File: src/rtl/mux_pipe_pkg.sv
// Shared definitions for the operand selector: mode encodings and mode decode helpers.
//   MODE_DIRECT  2'b00  index comes from sel
//   MODE_RR      2'b01  index comes from the internal round-robin pointer
//   MODE_HOLD    2'b10  no new transfers accepted
//   2'b11        reserved, behaves as MODE_DIRECT
package mux_pipe_pkg;

  localparam int unsigned MODE_W = 2;

  localparam logic [MODE_W-1:0] MODE_DIRECT = 2'b00;
  localparam logic [MODE_W-1:0] MODE_RR     = 2'b01;
  localparam logic [MODE_W-1:0] MODE_HOLD   = 2'b10;

  // True when the effective index comes from the round-robin pointer.
  function automatic logic mode_is_rr(input logic [MODE_W-1:0] mode);
    return mode == MODE_RR;
  endfunction

  // True when the block may accept a new transfer in this mode.
  function automatic logic mode_accepts(input logic [MODE_W-1:0] mode);
    return mode != MODE_HOLD;
  endfunction

endpackage

File: src/rtl/mux_n.sv
// Purely combinational WIDTH x N_IN selector. Out-of-range selects return zero
// and raise oor_c.
// Ports:
//   in_data  N_IN*WIDTH  flattened inputs, input i at [i*WIDTH +: WIDTH]
//   sel      SEL_W       source index
//   y_c      WIDTH       selected input, or zero when sel >= N_IN
//   oor_c    1           sel >= N_IN
module mux_n #(
  parameter int unsigned WIDTH = 8,
  parameter int unsigned N_IN  = 4,
  parameter int unsigned SEL_W = 2
) (
  input  logic [N_IN*WIDTH-1:0] in_data,
  input  logic [SEL_W-1:0]      sel,
  output logic [WIDTH-1:0]      y_c,
  output logic                  oor_c
);

  // Compare-and-pick avoids a variable-width multiply in the part-select index.
  always_comb begin
    y_c = '0;
    for (int unsigned i = 0; i < N_IN; i++) begin
      if (sel == SEL_W'(i)) y_c = in_data[i*WIDTH +: WIDTH];
    end
  end

  assign oor_c = (32'(sel) >= N_IN);

endmodule

File: src/rtl/mux_pipe.sv
// Registered N-input operand selector with valid/ready handshake. Selects by sel
// (direct) or by an internal round-robin pointer, and holds the result in one
// output register that accepts and drains in the same cycle.
// Ports:
//   clk, rst_n   clock, async active-low reset
//   in_data      N_IN*WIDTH flattened inputs
//   in_valid     upstream offers a transfer
//   in_ready     combinational: block can accept this cycle
//   sel          direct-mode source index
//   mode         00 direct, 01 round-robin, 10 hold, 11 direct
//   out_data     registered selected value
//   out_src      index captured with out_data
//   out_valid    out_data holds an unconsumed value
//   out_ready    downstream consumes out_data this cycle
//   sel_err      last accepted index was out of range
module mux_pipe
  import mux_pipe_pkg::*;
#(
  parameter int unsigned      WIDTH   = 8,
  parameter int unsigned      N_IN    = 4,
  parameter int unsigned      SEL_W   = 2,
  parameter logic [WIDTH-1:0] RST_VAL = '0
) (
  input  logic                  clk,
  input  logic                  rst_n,
  input  logic [N_IN*WIDTH-1:0] in_data,
  input  logic                  in_valid,
  output logic                  in_ready,
  input  logic [SEL_W-1:0]      sel,
  input  logic [MODE_W-1:0]     mode,
  output logic [WIDTH-1:0]      out_data,
  output logic [SEL_W-1:0]      out_src,
  output logic                  out_valid,
  input  logic                  out_ready,
  output logic                  sel_err
);

  // Selector must be wide enough to address every input.
  if (SEL_W < $clog2(N_IN)) begin : g_sel_w_check
    $error("mux_pipe: SEL_W=%0d too narrow for N_IN=%0d", SEL_W, N_IN);
  end

  logic [SEL_W-1:0] rr_ptr;
  logic [SEL_W-1:0] idx_c;
  logic [WIDTH-1:0] mux_y_c;
  logic             mux_oor_c;
  logic             accept_c;
  logic             consume_c;

  assign idx_c     = mode_is_rr(mode) ? rr_ptr : sel;
  assign in_ready  = mode_accepts(mode) & (~out_valid | out_ready);
  assign accept_c  = in_valid & in_ready;
  assign consume_c = out_valid & out_ready;

  mux_n #(
    .WIDTH (WIDTH),
    .N_IN  (N_IN),
    .SEL_W (SEL_W)
  ) u_mux (
    .in_data (in_data),
    .sel     (idx_c),
    .y_c     (mux_y_c),
    .oor_c   (mux_oor_c)
  );

  // Output register: an accept wins over a consume, so both in one cycle streams.
  always_ff @(posedge clk or negedge rst_n) begin
    if (!rst_n) begin
      out_data  <= RST_VAL;
      out_src   <= '0;
      out_valid <= 1'b0;
      sel_err   <= 1'b0;
    end else if (accept_c) begin
      out_data  <= mux_y_c;
      out_src   <= idx_c;
      out_valid <= 1'b1;
      sel_err   <= mux_oor_c;
    end else if (consume_c) begin
      out_valid <= 1'b0;
    end
  end

  // Round-robin pointer moves only when it was actually used for an accept.
  always_ff @(posedge clk or negedge rst_n) begin
    if (!rst_n) begin
      rr_ptr <= '0;
    end else if (accept_c && mode_is_rr(mode)) begin
      if (rr_ptr == SEL_W'(N_IN - 1)) rr_ptr <= '0;
      else                            rr_ptr <= rr_ptr + SEL_W'(1);
    end
  end

endmodule

File: config.mk
export PLATFORM = asap7
export DESIGN_NAME = mux_pipe
export DESIGN_NICKNAME = d
export VERILOG_FILES = /design/src/rtl/mux_pipe_pkg.sv /design/src/rtl/mux_n.sv /design/src/rtl/mux_pipe.sv
export SDC_FILE = /design/constraint.sdc
export NUM_CORES = 1
export LEC_CHECK = 0
export ABC_AREA = 1
export ABC_CLOCK_PERIOD_IN_PS = 410
export BUFFER_PORTS_ARGS = -buffer_cell BUFx2_ASAP7_75t_R
export CORE_MARGIN = 0.5
export CORE_UTILIZATION = 52
export CORNER = WC
export DETAILED_ROUTE_END_ITERATION = 8
export PLACE_DENSITY = 0.82
export SYNTH_ARGS = -nofsm -noshare
export SYNTH_HDL_FRONTEND = slang
export SYNTH_SLANG_ARGS = --single-unit
File: constraint.sdc
# times in ps, capacitances in fF
create_clock -name clk -period 410 [get_ports clk]
set_input_delay 0 -clock clk [delete_from_list [all_inputs] [get_ports clk]]
set_output_delay 0 -clock clk [all_outputs]
set_load 1 [all_outputs]
======== After elaboration in Yosys (flattened, before gate mapping) ========
Index checks and enable logic that the tools add are counted.
word-level totals
  flip-flop bits (word level) ............. 13
  word-level logic and storage cells ...... 27
cells by class
  $add $sub $neg .......................... 1
  equal/unequal tests ..................... 6
  multiplexer cells ....................... 8
  bitwise logic cells ..................... 5
  reductions and logical operators ........ 3
operators by type and width
  operator               number
  $mux W8                4
  $eq A2 B2 Y1 const B   3
  $eq A2 B1 Y1 const B   2
  $mux W2                2
  $and A1 B1 Y1          3
  $add A2 B1 Y2 const B  1
  $logic_not A2 Y1       1
  $mux W1                2
  $ne A2 B2 Y1 const B   1
  $reduce_bool A2 Y1     1
  $logic_and A1 B1 Y1    1
  $not A1 Y1             1
  $or A1 B1 Y1           1

======== Longest topological paths before layout ========
Gate-level depths: netlist (run 1).
  depth in word-level cells ............... 7
  depth in mapped cells ................... 8

======== Modules after synthesis ========
From an unflattened synthesis (run 1), not the netlist that was laid out.
unflattened totals
  cells, all modules ...................... 166
  area total of the unflattened synthesis .. 20.485 um^2
modules (own cells, without submodules)
  module    instances  cells each  area an instance (um^2)
  mux_pipe  1          76          10.950
  mux_n     1          90          9.535

======== Worst setup path after synthesis (run 1) ========
Ideal clock, no wire load.
  kind .................................... register to register
  start ................................... reg rr_ptr[1]
  end ..................................... reg out_data[0]
  library setup time ...................... 36.6 ps
  data arrival time ....................... 300.8 ps
  data required time ...................... 373.4 ps
  path slack .............................. 72.6 ps
  cell stages (with the launch flop) ...... 7
  buffers on the path ..................... 1
  clock period less this slack ............ 337.4 ps
  cell sequence ........................... DFFASRHQNx1 NAND3x1 NAND2x2 BUFx6f NOR3x1 NOR3x1 AOI21x1
between the ends
  cells in the longest elaborated chain, start to end .. 6
  elaborated cells on any way between the ends .. 9
  classes of those cells .................. eq/ne: 3; mux: 5; reduce/logical: 1
RTL lines
  item                    RTL line        RTL
  start, declared         mux_pipe.sv:43  logic [SEL_W-1:0] rr_ptr;
  start signal, assigned  mux_pipe.sv:89  else rr_ptr <= rr_ptr + SEL_W'(1);
  $mux W2 (*)             mux_pipe.sv:50  assign idx_c = mode_is_rr(mode) ? rr_ptr : sel;
  $logic_not A2 Y1        mux_n.sv:23     if (sel == SEL_W'(i)) y_c = in_data[i*WIDTH +: WIDTH];
  $mux W8 (3 in series)   mux_n.sv:23
  $mux W8 (*)             mux_n.sv:23
  end signal, assigned    mux_pipe.sv:74  out_data <= mux_y_c;
  end, declared           mux_pipe.sv:31  output logic [WIDTH-1:0] out_data,
Mark *: on every way between the ends. The rest lies on a longest branch, timed or not.
A chain may end at the register's enable or synchronous reset.

======== Worst setup path after layout (run 1) ========
  start ................................... reg rr_ptr[0]
  end ..................................... reg out_data[0]
Same word-level chain as after synthesis.

==> run_results.csv, run 1 <==
group,metric,value,unit
power_and_ir_drop,irDropWorstVdd,0.00164,V
yosys,ys_top_cells_by_count,"INVx1 (45), NOR3x1 (28), DFFASRHQNx1 (13)",
setup_path,cp-end-kind,"flip-flop",
cts,cts_tree,"done",
timing,max_freq,2550,MHz
cts,cts_root_buf,"BUFx2",
timing,finalSetupViolCount,0,
timing,fin_crit_sh,0.958,
detailed_routing,drt-m2-wl,118,um
setup_path,arrival,427,ps
yosys,postSynthCellCount,153,
timing,worst_pin_slew,107,ps
timing,slew_headroom,0.665,
timing,fin_crit,393,ps
cts,clock_latency,61,ps
cts,cts_sinks,13,
power_and_ir_drop,power.total,138,uW
die,dieArea,50.9,um^2
yosys,syn_area_per_cell,0.128,um^2
timing,hold_ws,-0.0116,ps
run,drv_cap,0,
detailed_routing,route.vias.total,1431,
yosys,ys_types,25,
yosys,yosys.area.top_type_share,0.252,
yosys,synth_ff_type,"DFFASRHQNx1",
detailed_routing,vias_per_cell,5.04,
setup_path,cp.required,444,ps
power_and_ir_drop,powerDensity,5290,nW/um^2
detailed_routing,drt_first_pass_iters,2,
layout,diodes,0,
detailed_routing,post_drt_wl_per_cell,1.18,um
timing,rsz0062_at_grt,"no",
die,coreArea,35.9,um^2
layout,final_cells,284,
yosys,yosysSeqAreaShare,0.252,
run_status,status,"finished with violations",
yosys,yosys.area.top_type,"DFFASRHQNx1",
layout,fillCellCount,187,
layout,final_area,26.1,um^2
timing,hold_viol_final,1,
die,fp.dieW,7.13,um
die,num_rows,22,
global_routing,grt_util_all_layers,0.0911,
yosys,syn-cell-area,19.6,um^2
global_routing,grt_pass1_vias,1480,
layout,drive_gt1_frac,0.454,
cts,path_clk_slew,37,ps
detailed_routing,drt_iter0_drc,12,
detailed_routing,drc,0,
place,gp_congestion,0.480,
layout,final_nets,281,
timing,slew_viol_final,0,
min_path,min_path_type,"in -> reg",
run_status,violations,"hold timing",
place,dp_cells,256,
place,dp.final_hpwl,261,um
cts,clock_path_buffers,2,
die,die_y,7.13,um
setup_path,cp-start-kind,"flip-flop",
yosys,synth.area.top_cells,"DFFASRHQNx1 (25%), NOR3x1 (23%), INVx1 (10%), NOR2x2 (6.0%), BUFx12f (5.4%)",
die,pin_count,53,
global_routing,grt_pass1_wl,571,um
setup_path,crit_type,"reg -> reg",
place,port_buffers,51,
setup_path,cp_max_fo,10,
power_and_ir_drop,p_leak,0.237,uW
detailed_routing,ant_nets,0,
global_routing,grt_start_max_net_pins,17,
detailed_routing,dr.max_layer_used,"M5",
die,start_util,0.545,
global_routing,overflow,0,
detailed_routing,wl_m4,27,um
yosys,yosys_warnings,1,
cts,numCtsBuffers,3,
timing,final.setup.tns,0,ps
detailed_routing,wl,335,um
yosys,ys_ff_latch,13,
place,place_area,23.9,um^2
detailed_routing,wl_m3,168,um
layout,areaGrowthSynthToFinish,33.5,%
cts,cts_htree_levels,1,
timing,fin_skew,4.01,ps
yosys,async_flop_share,1.00,
yosys,synth.most_common_cell,"INVx1",
## what timing repair did
action                                  in CTS  in global routing
hold buffers                                17                  0
endpoints found under the setup margin       0                  3
setup buffers                                0                  7
hold endpoints to repair                    22                  0
gates resized for setup                      0                  0
## layer usage
metal | GRT usage | vias to the layer above
M7 | 0 | -
M6 | 0 | 0
M5 | 0.0453 | 0
M4 | 0.0192 | 35
M3 | 0.184 | 90
M2 | 0.197 | 690
M1 | - | 616
## registers in the layout, summed over array words and instances, names as in the netlist
name,cells
out_valid,1
out_data,8
out_src,2
rr_ptr,2
## through the flow
step | hold slack [ps] | setup WS (ps) | util
floorplan | -28.2 | 72.6 | -
global placement | 15.4 | 41.9 | 0.665
detailed placement | 16.0 | 36.5 | 0.665
CTS | 0.191 | 4.21 | 0.708
global route | 0.379 | 6.33 | 0.727
finish | -0.0116 | 17.2 | 0.727
## critical path: stages, from the launching register on
cell and delay [ps]:
DFFASRHQNx1 106, NAND3x1 42, NAND2x2 50, BUFx3 60
NOR3x1 29, NOR3x1 28, AOI21x1 20, BUFx2 29
## power by group
group          total (uW)  internal [uW]  switching, uW
clock                17.2           7.69           9.47
sequential           43.4           38.8           4.57
combinational        77.7           36.5           41.0
## logic make-up (layout without fill, tap and decap cells)
kind of cell | Yosys count | count (layout) | share of synthesized area
buf+inv | 57 | 132 | 0.194
xor+xnor | 2 | 2 | 0.0164
flops | 13 | 13 | 0.252
other cells | 2 | 14 | 0.00447
compound gates | 25 | 25 | 0.141
simple gates | 54 | 54 | 0.392
## layout by cell type (no fill, tap or decap), drive strengths merged
master,netlist,layout
NOR3,28,28
OA21,7,7
OAI21,6,6
DFFASRHQN,13,13
BUF,8,83
INV,49,49
TIEHI,1,13
AND3,1,1
XOR2,2,2
AOI22,1,1
AND2,1,1
NAND2,6,6
NAND3,2,2
AO21,3,3
AOI21,8,8
TIELO,1,1
NOR2,16,16
## layout make-up
type | count | area [um^2] | area share
Multi-Input combinational cell | 81 | 10.7 | 0.412
Timing Repair Buffer | 79 | 5.95 | 0.228
Sequential cell | 13 | 4.93 | 0.189
Inverter | 49 | 2.30 | 0.0882
Tap cell | 44 | 1.28 | 0.0491
Tie cell | 14 | 0.612 | 0.0235
Clock buffer | 4 | 0.292 | 0.0112
## worst paths after layout
kind	cells after the start	endpoint	slack [ps]	startpoint
min in group asynchronous	4	out_valid	10	rst_n
worst max-delay path	7	out_data[0]	17	rr_ptr[0]
worst min-delay path	5	out_data[5]	-0.01	in_data[13]
worst max register to register	7	out_data[0]	17	rr_ptr[0]
worst min register to register	3	out_data[5]	102	out_data[5]
max in group asynchronous	4	rr_ptr[1]	369	rst_n
Power figures use the tool's default switching activity.
==> run 2: changes to the inputs <==
CELL_PAD_IN_SITES_DETAIL_PLACEMENT = 0   (was unset)
CELL_PAD_IN_SITES_GLOBAL_PLACEMENT = 1   (was unset)
CORE_MARGIN = unset   (was 0.5)
CORE_UTILIZATION = 39   (was 52)
PLACE_DENSITY = unset   (was 0.82)
PLACE_DENSITY_LB_ADDON = 0.1   (was unset)
==> run_results.csv, run 2 (synthesis gave the netlist of run 1 again) <==
group,metric,value,unit
setup_path,cp-end-kind,"flip-flop",
die,coreArea,47.4,um^2
detailed_routing,wl_m3,173,um
layout,final_cells,288,
detailed_routing,vias_per_cell,4.83,
cts,ctsResizeCount,0,
timing,fin_crit,386,ps
timing,final.setup.tns,0,ps
run_status,status,"completed",
timing,slew_headroom,0.595,
die,start_util,0.413,
timing,worst_pin_slew,129,ps
timing,rsz0062_at_grt,"no",
detailed_routing,post_drt_wl_per_cell,1.30,um
layout,final_nets,279,
cts,cts_htree_levels,1,
detailed_routing,wl,374,um
setup_path,cp-start-kind,"flip-flop",
place,dp_cells,264,
detailed_routing,drt_first_pass_iters,2,
die,pin_count,53,
die,fp.dieW,9.08,um
layout,final_area,26.0,um^2
place,dp.final_hpwl,312,um
global_routing,grt_pass1_vias,1516,
cts,cts_root_buf,"BUFx2",
layout,biggestRegsByFlops,"out_data x8, out_src x2, rr_ptr x2",
setup_path,arrival,421,ps
layout,seqCellArea,4.93,um^2
detailed_routing,wl_m4,35,um
cts,clock_path_buffers,2,
cts,cts_tree,"done",
detailed_routing,route.vias.total,1390,
detailed_routing,drt-m2-wl,145,um
place,gp_congestion,0.514,
die,die_y,9.08,um
detailed_routing,drc,0,
cts,numCtsBuffers,3,
detailed_routing,drt_iter0_drc,32,
detailed_routing,ant_nets,0,
layout,diodes,0,
place,place_area,24.3,um^2
timing,hold_viol_final,0,
cts,path_clk_slew,39,ps
place,port_buffers,51,
global_routing,grt_pass1_wl,634,um
layout,final_common_cell,"BUFx2",
global_routing,overflow,0,
layout,areaGrowthSynthToFinish,33.1,%
min_path,min_path_type,"in -> reg",
cts,cts_sinks,13,
setup_path,crit_type,"reg -> reg",
layout,layout_common_cells,"BUFx2 (79), INVx1 (45), NOR3x1 (28)",
timing,fin_skew,3.75,ps
setup_path,cp_max_fo,8,
timing,max_freq,2590,MHz
timing,slew_viol_final,0,
layout,regMostFlops,"out_data",
global_routing,grt_start_max_net_pins,16,
timing,fin_crit_sh,0.942,
power_and_ir_drop,powerDensity,5300,nW/um^2
setup_path,cp.required,445,ps
layout,drive_gt1_frac,0.450,
power_and_ir_drop,p_leak,0.232,uW
cts,clock_latency,61,ps
global_routing,grt_util_all_layers,0.0616,
power_and_ir_drop,irDropWorstVdd,0.00128,V
die,dieArea,82.5,um^2
layout,largest_reg_flops,8,
run,drv_cap,0,
timing,finalSetupViolCount,0,
layout,multi_input_area,10.7,um^2
die,num_rows,25,
layout,fillCellCount,292,
## run 2: what timing repair did
item	CTS	global route
setup endpoints to repair	0	2
setup buffers	0	2
hold buffers	18	0
endpoints found under the hold margin	22	0
## run 2: worst max-delay path: stages (launching register included)
cell         delay [ps]
DFFASRHQNx1         110
NAND3x1              47
NAND2x2              44
BUFx3                56
NOR3x1               28
NOR3x1               25
AOI21x1              20
BUFx2                28
## run 2: layout make-up
cell class,count,area share
tap,50,0.0560
tie,14,0.0235
inverter,49,0.0885
timing repair buffer,77,0.219
sequential,13,0.189
multi-input combinational,81,0.413
clock buffer,4,0.0112
## run 2: where the power goes
part	total [uW]	internal (uW)	switching (uW)	leakage (uW)
clock	17.6	7.70	9.87	0.00377
combinational	76.7	36.1	40.4	0.195
sequential	43.6	38.8	4.83	0.0331
## run 2: metrics by stage
stage	worst slack [ps]	utilization	hold slack [ps]	power, uW
3_3_place_gp	45.0	0.513	17.5	114
3_5_place_dp	39.0	0.513	18.7	115
5_1_grt	8.19	0.550	0.593	144
2_1_floorplan	72.6	-	-28.2	102
6_report	23.8	0.550	2.25	138
4_1_cts	7.62	0.546	1.54	137
## run 2: routing by layer
metal	GRT usage	vias to the layer above	part of all wire
M4	0.0222	23	0.094
M6	0	0	0
M3	0.124	76	0.46
M7	0	-	0
M5	0.0244	0	0.053
M1	-	612	-
M2	0.129	679	0.39
## run 2: path summary, 6_finish.rpt
| kind | start | to | slack, ps | cells past startpoint |
|---|---|---|---|---|
| setup reg to reg | rr_ptr[1] | out_data[7] | 24 | 7 |
| hold / removal | in_data[30] | out_data[6] | 2 | 5 |
| max in group asynchronous | rst_n | out_data[1] | 371 | 4 |
| min in group asynchronous | rst_n | out_src[1] | 8 | 4 |
| hold reg to reg | out_data[6] | out_data[6] | 101 | 3 |
| setup / recovery | rr_ptr[1] | out_data[7] | 24 | 7 |
